[src/rtl/forward_source_pipe.sv]
// Producer side of the forwarding protocol: decodes the D-stage destination and Tnew,
// carries it through E/M/W, publishes ready-qualified forward buses and a D-stage stall.
module forward_source_pipe #(
  parameter logic [1:0] ALU_TNEW  = 2'd1,
  parameter logic [1:0] LOAD_TNEW = 2'd2,
  parameter logic [1:0] LINK_TNEW = 2'd0
) (
  input  logic        clk,
  input  logic        reset,
  input  logic [31:0] IR_D,
  input  logic [1:0]  use_bus_D,
  input  logic [1:0]  tuse_rs_D,
  input  logic [1:0]  tuse_rt_D,
  input  logic        flush,
  output logic        stall_D,
  output logic [2:0]  forward_bus_E,
  output logic [2:0]  forward_bus_M,
  output logic [2:0]  forward_bus_W,
  output logic [4:0]  dst_E,
  output logic [4:0]  dst_M,
  output logic [4:0]  dst_W,
  output logic [1:0]  tnew_E,
  output logic [1:0]  tnew_M
);

  localparam logic [2:0] BUS_RD = 3'b100;
  localparam logic [2:0] BUS_RT = 3'b010;
  localparam logic [2:0] BUS_31 = 3'b001;

  logic [5:0] opcode;
  logic [5:0] funct;
  logic [4:0] rs;
  logic [4:0] rt;
  logic [4:0] rd;
  logic       alu_funct;

  logic [2:0] dec_bus;
  logic [4:0] dec_dst;
  logic [1:0] dec_tnew;

  logic [2:0] bus_E;
  logic [2:0] bus_M;
  logic [2:0] bus_W;

  logic hazard_rs;
  logic hazard_rt;
  logic unused_shamt;

  assign opcode       = IR_D[31:26];
  assign rs           = IR_D[25:21];
  assign rt           = IR_D[20:16];
  assign rd           = IR_D[15:11];
  assign funct        = IR_D[5:0];
  assign unused_shamt = ^IR_D[10:6];

  always_comb begin
    alu_funct = 1'b0;
    case (funct)
      6'h00, 6'h02, 6'h03, 6'h04, 6'h06, 6'h07,
      6'h10, 6'h12,
      6'h20, 6'h21, 6'h22, 6'h23, 6'h24, 6'h25, 6'h26, 6'h27,
      6'h2a, 6'h2b: alu_funct = 1'b1;
      default:      alu_funct = 1'b0;
    endcase
  end

  // A decoded destination of $0 is never a producer, so it collapses to a full bubble.
  always_comb begin
    dec_bus  = 3'b000;
    dec_dst  = 5'd0;
    dec_tnew = 2'd0;
    case (opcode)
      6'h00: begin
        if (funct == 6'h09) begin
          dec_bus  = BUS_RD;
          dec_dst  = rd;
          dec_tnew = LINK_TNEW;
        end else if (alu_funct) begin
          dec_bus  = BUS_RD;
          dec_dst  = rd;
          dec_tnew = ALU_TNEW;
        end
      end
      6'h03: begin
        dec_bus  = BUS_31;
        dec_dst  = 5'd31;
        dec_tnew = LINK_TNEW;
      end
      6'h08, 6'h09, 6'h0a, 6'h0b, 6'h0c, 6'h0d, 6'h0e, 6'h0f: begin
        dec_bus  = BUS_RT;
        dec_dst  = rt;
        dec_tnew = ALU_TNEW;
      end
      6'h20, 6'h21, 6'h23, 6'h24, 6'h25: begin
        dec_bus  = BUS_RT;
        dec_dst  = rt;
        dec_tnew = LOAD_TNEW;
      end
      default: ;
    endcase
    if (dec_dst == 5'd0) begin
      dec_bus  = 3'b000;
      dec_tnew = 2'd0;
    end
  end

  assign hazard_rs = use_bus_D[1] && (rs != 5'd0) &&
                     (((dst_E == rs) && (tnew_E > tuse_rs_D)) ||
                      ((dst_M == rs) && (tnew_M > tuse_rs_D)));
  assign hazard_rt = use_bus_D[0] && (rt != 5'd0) &&
                     (((dst_E == rt) && (tnew_E > tuse_rt_D)) ||
                      ((dst_M == rt) && (tnew_M > tuse_rt_D)));
  assign stall_D   = hazard_rs || hazard_rt;

  always_ff @(posedge clk) begin
    if (reset || flush) begin
      bus_E  <= 3'b000;
      dst_E  <= 5'd0;
      tnew_E <= 2'd0;
      bus_M  <= 3'b000;
      dst_M  <= 5'd0;
      tnew_M <= 2'd0;
      bus_W  <= 3'b000;
      dst_W  <= 5'd0;
    end else begin
      bus_W  <= bus_M;
      dst_W  <= dst_M;
      bus_M  <= bus_E;
      dst_M  <= dst_E;
      tnew_M <= (tnew_E == 2'd0) ? 2'd0 : tnew_E - 2'd1;
      if (stall_D) begin
        bus_E  <= 3'b000;
        dst_E  <= 5'd0;
        tnew_E <= 2'd0;
      end else begin
        bus_E  <= dec_bus;
        dst_E  <= dec_dst;
        tnew_E <= dec_tnew;
      end
    end
  end

  assign forward_bus_E = bus_E & {3{tnew_E == 2'd0}};
  assign forward_bus_M = bus_M & {3{tnew_M == 2'd0}};
  assign forward_bus_W = bus_W;

endmodule

[config.mk]
export PLATFORM = ihp-sg13g2
export DESIGN_NAME = forward_source_pipe
export DESIGN_NICKNAME = d
export VERILOG_FILES = /design/src/rtl/forward_source_pipe.sv
export SDC_FILE = /design/constraint.sdc
export NUM_CORES = 1
export LEC_CHECK = 0
export BUFFER_PORTS_ARGS = -buffer_cell sg13g2_buf_4
export CORE_MARGIN = 25
export CORE_UTILIZATION = 40
export DETAILED_ROUTE_END_ITERATION = 10
export PLACE_DENSITY = 0.68
export SYNTH_ARGS = -nofsm -noshare
export SYNTH_HDL_FRONTEND = slang
export SYNTH_SLANG_ARGS = --single-unit
export TNS_END_PERCENT = 5
[constraint.sdc]
create_clock -name clk -period 2.9 [get_ports clk]
set_input_delay 0.58 -clock clk [delete_from_list [all_inputs] [get_ports clk]]
set_output_delay 0.58 -clock clk [all_outputs]
set_load 0.03 [all_outputs]
[ihp-sg13g2_excerpts/config.mk]
# Excerpt of ihp-sg13g2/config.mk
# The design's config.mk overrides what is set with ?=.
export DONT_USE_CELLS += \
sg13g2_lgcp_1 \
sg13g2_sighold \
sg13g2_slgcp_1 \
sg13g2_dfrbp_2
export IO_PLACER_V ?= Metal2
export IO_PLACER_H ?= Metal3
export MIN_ROUTING_LAYER    ?= Metal2
export MAX_ROUTING_LAYER    ?= Metal5
[ihp-sg13g2_excerpts/tech.lef]
# Excerpt of ihp-sg13g2/lef/sg13g2_tech.lef
LAYER Metal2
  TYPE ROUTING ;
  DIRECTION VERTICAL ;
  PITCH 0.48 ;
  WIDTH 0.20 ;
END Metal2
LAYER Metal3
  TYPE ROUTING ;
  DIRECTION HORIZONTAL ;
  PITCH 0.42 ;
  WIDTH 0.20 ;
END Metal3
LAYER Metal4
  TYPE ROUTING ;
  DIRECTION VERTICAL ;
  PITCH 0.48 ;
  WIDTH 0.20 ;
END Metal4
LAYER Metal5
  TYPE ROUTING ;
  DIRECTION HORIZONTAL ;
  PITCH 0.42 ;
  WIDTH 0.20 ;
END Metal5
# Excerpt of ihp-sg13g2/lef/sg13g2_stdcell.lef
SITE CoreSite
  CLASS CORE ;
  SIZE 0.48 BY 3.78 ;
END CoreSite
[ihp-sg13g2_excerpts/setRC.tcl]
# Excerpt of ihp-sg13g2/setRC.tcl
# kohm/um and pF/um, for estimates until the routed wires are extracted.
set_layer_rc -layer Metal2 -resistance 2.53519E-03 -capacitance 1.69121E-04
set_layer_rc -layer Metal3 -resistance 1.54329E-03 -capacitance 1.82832E-04
set_layer_rc -layer Metal4 -resistance 6.31424E-04 -capacitance 1.66454E-04
set_layer_rc -layer Metal5 -resistance 6.84051E-04 -capacitance 8.57431E-05
set_wire_rc -signal -resistance 2.07259E-03 -capacitance 1.73072E-04
set_wire_rc -clock -resistance 2.48603E-03 -capacitance 1.44812E-04
[ihp-sg13g2_excerpts/cells.lib]
/* Parts of the Liberty data used for synthesis and timing (excerpt, values as in the source).
   Cells: for some kinds of gate, the type with the most total area after synthesis (run 1). Some
   cells of the worst setup path after layout (run 1) are included. Some of that path's arcs have
   their delay table, in full. Where several tables fit an arc's edges, the slowest sets its delay;
   tables that set no delay on this path are left out. Everything else is left out. */
/* ihp-sg13g2/lib/sg13g2_stdcell_typ_1p20V_25C.lib */
library (sg13g2_stdcell_typ_1p20V_25C) {
  delay_model : table_lookup;
  capacitive_load_unit (1,pf);
  leakage_power_unit : "1pW";
  time_unit : "1ns";
  voltage_unit : "1V";
  nom_temperature : 25;
  nom_voltage : 1.2;
  operating_conditions (sg13g2_stdcell_typ_1p20V_25C) {
    process : 1;
    temperature : 25;
    voltage : 1.2;
  }
  lu_table_template (TIMING_DELAY_7x7ds1) {
    variable_1 : input_net_transition;
    variable_2 : total_output_net_capacitance;
  }
  cell (sg13g2_a221oi_1) {
    area : 14.5152;
    cell_leakage_power : 157.856;
    pin (Y) {
      direction : "output";
      function : "!((A1*A2)+(B1*B2)+C1)";
      timing () {
        related_pin : "B1";
        timing_sense : negative_unate;
        timing_type : combinational;
        when : "(A1 * !A2 * B2 * !C1)";
        cell_rise (TIMING_DELAY_7x7ds1) {
          index_1 ("0.0186, 0.0966, 0.174, 0.3294, 0.6408, 1.263, 2.5074");
          index_2 ("0.001, 0.0234, 0.039, 0.0648, 0.108, 0.18, 0.3");
          values ( \
            "0.0954356, 0.296232, 0.433787, 0.660945, 1.04095, 1.67418, 2.72955", \
            "0.122105, 0.32595, 0.464102, 0.691878, 1.0722, 1.70558, 2.76193", \
            "0.141586, 0.351917, 0.490416, 0.718543, 1.0994, 1.73289, 2.78956", \
            "0.169938, 0.40228, 0.54362, 0.772564, 1.15366, 1.78748, 2.84372", \
            "0.207464, 0.48954, 0.64349, 0.881386, 1.26593, 1.90095, 2.95675", \
            "0.254606, 0.618826, 0.801697, 1.06937, 1.4767, 2.12261, 3.17955", \
            "0.323366, 0.80188, 1.03714, 1.36095, 1.83484, 2.5348, 3.6255" \
          );
        }
      }
    }
    pin (A1) {
      direction : "input";
      capacitance : 0.00296655;
      rise_capacitance : 0.00294125;
      fall_capacitance : 0.00299185;
    }
    pin (A2) {
      direction : "input";
      capacitance : 0.00300247;
      rise_capacitance : 0.00305076;
      fall_capacitance : 0.00295419;
    }
    pin (B1) {
      direction : "input";
      capacitance : 0.00292453;
      rise_capacitance : 0.00291621;
      fall_capacitance : 0.00293285;
    }
    pin (B2) {
      direction : "input";
      capacitance : 0.00302059;
      rise_capacitance : 0.00308525;
      fall_capacitance : 0.00295594;
    }
    pin (C1) {
      direction : "input";
      capacitance : 0.0028559;
      rise_capacitance : 0.00293337;
      fall_capacitance : 0.00277843;
    }
  }
  cell (sg13g2_and2_1) {
    area : 9.072;
    cell_leakage_power : 137.61;
    pin (X) {
      direction : "output";
      function : "(A*B)";
    }
    pin (A) {
      direction : "input";
      capacitance : 0.00254256;
      rise_capacitance : 0.00254437;
      fall_capacitance : 0.00254074;
    }
    pin (B) {
      direction : "input";
      capacitance : 0.00253612;
      rise_capacitance : 0.0025895;
      fall_capacitance : 0.00248274;
    }
  }
  cell (sg13g2_buf_4) {
    area : 14.5152;
    pin (X) {
      direction : "output";
      function : "A";
      timing () {
        related_pin : "A";
        timing_sense : positive_unate;
        timing_type : combinational;
        cell_fall (TIMING_DELAY_7x7ds1) {
          index_1 ("0.0186, 0.0966, 0.174, 0.3294, 0.6408, 1.263, 2.5074");
          index_2 ("0.001, 0.0936, 0.156, 0.2592, 0.432, 0.72, 1.2");
          values ( \
            "0.0624446, 0.126646, 0.162059, 0.219971, 0.3164, 0.47678, 0.744084", \
            "0.0998451, 0.165055, 0.200625, 0.258456, 0.354944, 0.515315, 0.782426", \
            "0.124525, 0.191821, 0.227359, 0.285247, 0.381483, 0.541902, 0.809068", \
            "0.159644, 0.231784, 0.267445, 0.325087, 0.421314, 0.581694, 0.848629", \
            "0.206049, 0.287523, 0.324136, 0.381138, 0.476863, 0.636349, 0.903047", \
            "0.260422, 0.356317, 0.393672, 0.451581, 0.546171, 0.704788, 0.970741", \
            "0.316414, 0.433542, 0.476436, 0.536923, 0.632485, 0.792146, 1.05667" \
          );
        }
      }
    }
    pin (A) {
      direction : "input";
      capacitance : 0.00370215;
      rise_capacitance : 0.0038592;
      fall_capacitance : 0.00354511;
    }
  }
  cell (sg13g2_dfrbpq_1) {
    area : 48.9888;
    cell_leakage_power : 510.516;
    pin (Q) {
      direction : "output";
      function : "IQ";
    }
    pin (CLK) {
      direction : "input";
      capacitance : 0.00276968;
      rise_capacitance : 0.00296935;
      fall_capacitance : 0.00253673;
    }
    pin (D) {
      direction : "input";
      capacitance : 0.00141962;
      rise_capacitance : 0.00140953;
      fall_capacitance : 0.00142972;
    }
    pin (RESET_B) {
      direction : "input";
      capacitance : 0.00508666;
      rise_capacitance : 0.00509659;
      fall_capacitance : 0.00507838;
    }
    ff (IQ,IQN) {
      clear : "RESET_B'";
      clocked_on : "CLK";
      next_state : "D";
    }
  }
  cell (sg13g2_nand4_1) {
    area : 10.8864;
    pin (Y) {
      direction : "output";
      function : "!(A*B*C*D)";
      timing () {
        related_pin : "D";
        timing_sense : negative_unate;
        timing_type : combinational;
        cell_fall (TIMING_DELAY_7x7ds1) {
          index_1 ("0.0186, 0.0966, 0.174, 0.3294, 0.6408, 1.263, 2.5074");
          index_2 ("0.001, 0.0234, 0.039, 0.0648, 0.108, 0.18, 0.3");
          values ( \
            "0.0829563, 0.26089, 0.383439, 0.585524, 0.924268, 1.4886, 2.429", \
            "0.108794, 0.289985, 0.412895, 0.615797, 0.954387, 1.51909, 2.45905", \
            "0.1265, 0.313436, 0.436884, 0.639755, 0.978807, 1.54337, 2.48389", \
            "0.15249, 0.354015, 0.480567, 0.684932, 1.02435, 1.58912, 2.53059", \
            "0.187634, 0.422377, 0.557601, 0.77073, 1.11463, 1.68012, 2.62139", \
            "0.228723, 0.531543, 0.685669, 0.918641, 1.28188, 1.86062, 2.80524", \
            "0.284925, 0.693449, 0.885356, 1.15815, 1.56272, 2.18255, 3.1595" \
          );
        }
      }
    }
    pin (A) {
      direction : "input";
      capacitance : 0.00287103;
      rise_capacitance : 0.00290247;
      fall_capacitance : 0.00283958;
    }
    pin (B) {
      direction : "input";
      capacitance : 0.00301034;
      rise_capacitance : 0.00310698;
      fall_capacitance : 0.00291369;
    }
    pin (C) {
      direction : "input";
      capacitance : 0.00302907;
      rise_capacitance : 0.00313842;
      fall_capacitance : 0.00291972;
    }
    pin (D) {
      direction : "input";
      capacitance : 0.00299934;
      rise_capacitance : 0.00312127;
      fall_capacitance : 0.00287742;
    }
  }
  cell (sg13g2_xor2_1) {
    area : 14.5152;
    cell_leakage_power : 184.817;
    pin (X) {
      direction : "output";
      function : "(A^B)";
    }
    pin (A) {
      direction : "input";
      capacitance : 0.00574527;
      rise_capacitance : 0.00581365;
      fall_capacitance : 0.00567688;
    }
    pin (B) {
      direction : "input";
      capacitance : 0.00513561;
      rise_capacitance : 0.00521677;
      fall_capacitance : 0.00505445;
    }
  }
}
## Use of the excerpt's cells after synthesis (run 1)

Cells by type:

| cell | count | area (um2) |
|---|---|---|
| dfrbpq_1 | 28 | 1371.7 |
| and2_1 | 22 | 199.6 |
| xor2_1 | 13 | 188.7 |
| a221oi_1 | 7 | 101.6 |
| nand4_1 | 4 | 43.5 |
| types not in the excerpt (25) | 91 | 898.1 |
| total | 165 | 2803.2 |

## Cell delays on the worst setup path of the routed design (run 1)

With extracted wires. A load is pins plus wire; the timer also models wire resistance, so a delay can differ from the table's value at that load.

| start of the path | value |
|---|---|
| kind | in2out |
| arrival at the input port | 0.5800 ns |

Arcs:

| cell | timing arc | transitions | input wire delay (ns) | input slew (ns) | fanout | output load (pF) | cell delay (ns) | arrival at the output (ns) |
|---|---|---|---|---|---|---|---|---|
| buf_4 | A to X | fall to fall | 0.0001 | 0.0001 | 3 | 0.0137 | 0.0623 | 0.6424 |
| nand3b_1 | A_N to Y | fall to fall | 0.0002 | 0.0244 | 1 | 0.0060 | 0.1092 | 0.7517 |
| a221oi_1 | B1 to Y | fall to rise | 0.0000 | 0.0810 | 1 | 0.0059 | 0.1615 | 0.9133 |
| nand4_1 | D to Y | rise to fall | 0.0001 | 0.1399 | 1 | 0.0044 | 0.1466 | 1.0599 |
| a21oi_1 | A2 to Y | fall to rise | 0.0000 | 0.0919 | 1 | 0.0058 | 0.1105 | 1.1704 |
| or2_2 | B to X | rise to rise | 0.0001 | 0.0774 | 7 | 0.0322 | 0.1410 | 1.3116 |
| buf_4 | A to X | rise to rise | 0.0007 | 0.0765 | 1 | 0.0340 | 0.1287 | 1.4410 |

| end of the path | value |
|---|---|
| arrival time | 1.4416 ns |
| data required time | 2.3200 ns |
| setup slack | 0.8784 ns |

==> results of run 1 <==
-- power groups by stage --
stage / registers [W] / clock network [W] / logic [W]
floorplan: 0.000534 / 0 / 0.0000294
global placement: 0.000533 / 0 / 0.0000721
finish: 0.000526 / 0.000141 / 0.0000736
CTS: 0.000525 / 0.000146 / 0.0000734
global route: 0.000525 / 0.000158 / 0.0000808
detailed placement: 0.000533 / 0 / 0.0000733
-- worst register-to-register path, delay by kind of cell (launching register included) --
family          cells  stage delay [ps]
compound gates      2              270
simple gates        4              490
buf+inv             1              130
flops               1              230
-- cells in the mapped netlist --
cell type	instances
nor2b_1	3
a21o_1	1
nor2_1	12
nand2b_2	1
buf_8	1
dfrbpq_1	28
nand2b_1	4
a21oi_1	5
xnor2_1	6
or2_1	2
or4_1	1
o21ai_1	7
nor3_1	6
tiehi	1
buf_2	1
a21oi_2	2
nor4_2	4
or2_2	2
and3_1	1
nand3_1	3
nor4_1	5
nand2_1	9
nand4_1	4
nand3b_1	2
and2_1	22
inv_1	9
buf_1	2
a221oi_1	7
a22oi_1	1
xor2_1	13
-- state kept, by name (all words and copies together) (netlist names) --
signal         flops
tnew_M             2
bus_E              3
forward_bus_W      3
bus_M              3
dst_M              5
tnew_E             2
dst_W              5
dst_E              5
-- cells in the final DEF, fill, tap and decap left out, types with 5 or more instances in the layout --
cell       n
nand2_1    9
xnor2_1    6
o21ai_1    7
a21oi_1    5
inv_1      9
nor2_1    12
nor4_1     5
a221oi_1   7
dfrbpq_1  28
buf_4     69
nor3_1     6
xor2_1    13
and2_1    22
tiehi     28
-- worst paths after layout --
| check | from | to | slack [ps] | depth (start not counted) |
|---|---|---|---|---|
| worst max register to register | dst_M[3] | dst_E[1] | 1670 | 7 |
| worst max-delay path | tuse_rs_D[0] | stall_D | 880 | 7 |
| worst min-delay path | bus_M[2] | forward_bus_W[2] | 270 | 1 |
| worst min register to register | bus_M[2] | forward_bus_W[2] | 270 | 1 |
-- final cells by class --
class / instances / area share (%)
sequential: 28 / 34.5
multi-input combinational: 123 / 33.4
timing repair buffer: 67 / 23.9
tie: 28 / 5.11
clock buffer: 5 / 1.83
inverter: 9 / 1.23
-- per-layer routing --
metal | vias up | global-route usage, % | wire length, µm
Metal3 | 27 | 8.35 | 2970
Metal2 | 540 | 11.6 | 3210
Metal4 | 0 | 0.155 | 168
Metal5 | - | 0 | 0
Metal1 | 759 | - | -
-- cells by family (layout without fill, tap and decap cells) --
logic type | count (synthesis) | count (layout) | share of synthesized area, %
simple gates | 81 | 81 | 28.2
xor+xnor | 19 | 19 | 9.84
compound gates | 23 | 23 | 9.38
buf+inv | 13 | 81 | 3.43
flops | 28 | 28 | 48.9
other cells | 1 | 28 | 0.259
-- stage by stage --
| stage | cells | cell area (µm²) | hold WS [ps] | utilization, % | total power, W |
|---|---|---|---|---|---|
| floorplan | 192 | 3000 | 253 | - | 0.000564 |
| detailed placement | 255 | 3900 | 257 | 59.2 | 0.000606 |
| global route | 260 | 3980 | 285 | 60.3 | 0.000764 |
| CTS | 260 | 3980 | 272 | 60.3 | 0.000745 |
| finish | 260 | 3980 | 269 | 60.3 | 0.000740 |
| global placement | 255 | 3900 | 257 | 59.2 | 0.000605 |
==> run metrics, run 1 <==
startpoint types=input port; Area contributors post-synth=dfrbpq_1 49%, and2_1 7.1%, xor2_1 6.7%; Post-CTS Hold Buffers=0; Worst EP required=2320 ps; Post-Syn Instances=165; die area=17900 µm²; share of the synthesized area in the top cell type=48.9%; Worst-Skew Late Latency=200 ps; Syn Area/Cell=17.0 µm²; synthesized area=2800 µm²; worst endpoint data arrival time=1440 ps; dpl hpwl=5440 µm; CP max stage cell=a221oi_1; Multi-input gate area=1330 µm²; fillcell total=379; global-route wire length before repair=9630 µm; Reg area=1370 µm²; largest net degree at the start of global routing=9; status=complete, no violations; Num CTS Buffers=5; Post-route DRC=0; Tapcells=0; sequential share of power=71.0%; ANT nets after route=0; Cell Rows=21; Antenna diodes=0; Initial Utilization=42.5%; TritonRoute pass-1 iters=4; largest area contributor in the netlist=dfrbpq_1; most used cell, CP=buf_4; Peak Freq=495 MHz; grt ovf=0; pwr dens=186 nW/µm²; DRT iter0 DRCs=128; htree depth=2; I/O Pins=70; part of the cycle the worst path needs=69.7%; Root Driver=buf_4; post-DR wirelength/cell=24.4 µm; Worst-path clk slew=40 ps; Crit path max-delay family=simple AND/OR/NAND/NOR gates; worst hold path type=reg2reg; Clock Power Share=19.0%; NetSw=0.000113 W; fraction of layout cells with a size suffix above 1=30.0%; final setup vio count=0; slew margin rel.=89.6%; vias in the first global route=1407; Sw Ratio=15.2%; CP Capture Type=primary output; Final Max Slew Viols=0; worst path cell trace=buf_4, nand3b_1, a221oi_1, nand4_1, a21oi_1, or2_2, buf_4; core area=6590 µm²; Comb power frac=9.9%; IR drop worst, VDD=1480 µV; post-CTS setup buffer count=0; GPL Wtd Cong=0.542; CP max FO=7; Seq/Total Area, Yosys=48.9%; Die X=134 µm; Tmin final=2020 ps; worst setup path class=in2out; Setup Skew=5.08 ps; Pint=0.000627 W; # Max-Cap Violations=0; Synth Register Bits=28; slowest stage delay, CP=160 ps; Die H=134 µm; # resized after CTS=0; WL final=6350 µm; Max clock buf depth=2; Buf/Inv on CP=2; post-route setup slack=878 ps; endpoints failing hold=0; Worst-Margin Slew=260 ps; DR vias/cell=5.10; clk sinks=28; initial antenna violation count=0; IO buf count=64; CTS tree=done; number of library cell types mapped by synthesis=30; area delta synth->final=41.8%; total leakage power=185 nW; synth warn=1; max-fanout violation count=0; Global Route Usage Sum=4.93%; DR vias=1326; pre-CTS WS=872 ps; Sum Neg Setup Slack=0 ps; RSZ-0062 raised after global routing=false; nets=303
No activity file was read; power rests on OpenSTA's default activity.
==> run 2, diff against run 1 <==
--- a/config.mk
+++ b/config.mk
@@ -9,7 +9,7 @@
 export CORE_MARGIN = 25
 export CORE_UTILIZATION = 40
 export DETAILED_ROUTE_END_ITERATION = 10
-export PLACE_DENSITY = 0.68
+export PLACE_DENSITY = 0.7
 export SYNTH_ARGS = -nofsm -noshare
 export SYNTH_HDL_FRONTEND = slang
 export SYNTH_SLANG_ARGS = --single-unit
==> constraint.sdc (replaced) <==
create_clock -name clk -period 1.65 [get_ports clk]
set_input_delay 0.33 -clock clk [delete_from_list [all_inputs] [get_ports clk]]
set_output_delay 0.33 -clock clk [all_outputs]
set_load 0.03 [all_outputs]
==> run metrics, run 2 (synthesis results as in run 1) <==
worst setup path class=reg2out; most frequent cells in the layout=69 x buf_4, 28 x dfrbpq_1, 28 x tiehi; area delta synth->final=42.5%; Root Driver=buf_4; Final Max Slew Viols=0; initial antenna violation count=0; Worst-path clk slew=50 ps; largest net degree at the start of global routing=9; slowest stage delay, CP=250 ps; ANT nets after route=0; CP Capture Type=primary output; Cell Rows=21; Multi-input gate area=1340 µm²; Post-route DRC=0; post-DR wirelength/cell=24.2 µm; endpoints failing hold=0; CP max FO=5; Setup Skew=7.85 ps; I/O Pins=70; worst endpoint data arrival time=1200 ps; Tmin final=1530 ps; GPL Wtd Cong=0.547; Worst-Skew Late Latency=200 ps; die area=17900 µm²; global-route wire length before repair=9860 µm; core area=6590 µm²; IR drop worst, VDD=2170 µV; Crit path max-delay family=simple AND/OR/NAND/NOR gates; Hold WS=267 ps; Sum Neg Setup Slack=0 ps; # Max-Cap Violations=0; Initial Utilization=42.5%; fillcell total=358; WL Metal2=3050 µm; max-fanout violation count=0; pwr dens=327 nW/µm²; TritonRoute pass-1 iters=4; Num CTS Buffers=5; Buf/Inv on CP=1; startpoint types=flip-flop; total leakage power=188 nW; Metal4 WL=68 µm; nets=304; WL final=6310 µm; IO buf count=64; wire length on Metal3=3190 µm; Worst EP required=1320 ps; status=complete, no violations; Max clock buf depth=2; grt ovf=0; worst path cell trace=nand3b_1, a221oi_1, nand4_1, a21oi_1, or2_2, buf_4; fraction of layout cells with a size suffix above 1=30.3%; htree depth=2; clk sinks=28; Antenna diodes=0; area post-placement=3910 µm²; Worst-Margin Slew=215 ps; DR vias/cell=5.16; worst hold path type=reg2reg; worst r2r path cells=8; Peak Freq=654 MHz; RSZ-0062 raised after global routing=false; DR vias=1347; Post-Layout Inst Area=3990 µm²; Global Route Usage Sum=5.06%; slew margin rel.=91.4%; part of the cycle the worst path needs=92.6%; commonest non-fill, non-tap cell in the layout=buf_4; DRT iter0 DRCs=90; Die H=134 µm; Stages on worst setup path=6; Tapcells=0; vias in the first global route=1476; Reg area=1370 µm²; CP max stage cell=dfrbpq_1; dpl hpwl=5380 µm; Die X=134 µm; hold depth=1; Final Power=0.00130 W; biggest regs=dst_E (5), dst_M (5), dst_W (5); CTS tree=done; top layer in use=Metal4; final setup vio count=0
## run 2: changes by cell type in the layout (fill, tap and decap cells not counted), sizes merged
cell	delta
buf	+1
## run 2: layout make-up
cell class	instances	share of cell area (%)
clock buffers	5	1.82
flip-flops and latches	28	34.3
repair buffers	68	24.0
tie cells	28	5.09
inverters	9	1.23
multi-input cells	123	33.5
## run 2: report_power, final
part           internal, W  switching [W]
clock             0.000112       0.000138
sequential        0.000920     0.00000352
combinational    0.0000697      0.0000606
total              0.00110       0.000202
## run 2: routing by layer
| metal | vias up | track usage (%) |
|---|---|---|
| Metal1 | 756 | - |
| Metal2 | 569 | 11.5 |
| Metal3 | 22 | 8.97 |
| Metal4 | 0 | 0 |
| Metal5 | - | 0 |
## run 2: metrics by stage
step	cells	worst slack, ps	util [%]
6_report	261	121	60.6
5_1_grt	261	27.1	60.6
3_3_place_gp	256	138	59.3
4_1_cts	261	99.9	60.4
2_1_floorplan	192	359	-
3_5_place_dp	256	119	59.3
## run 2: final timing paths
kind / from / endpoint / slack [ps]
worst min-delay path: bus_M[0] / forward_bus_W[0] / 270
worst max-delay path: tnew_M[0] / stall_D / 120
worst min register to register: bus_M[0] / forward_bus_W[0] / 270
worst max register to register: tnew_M[0] / tnew_E[1] / 290
## run 2: timing repair
item	4_1_cts	5_1_grt
gates resized for setup	0	1
setup buffers	0	0
setup endpoints to repair	0	1
endpoints found under the hold margin	0	0
hold buffers	0	0
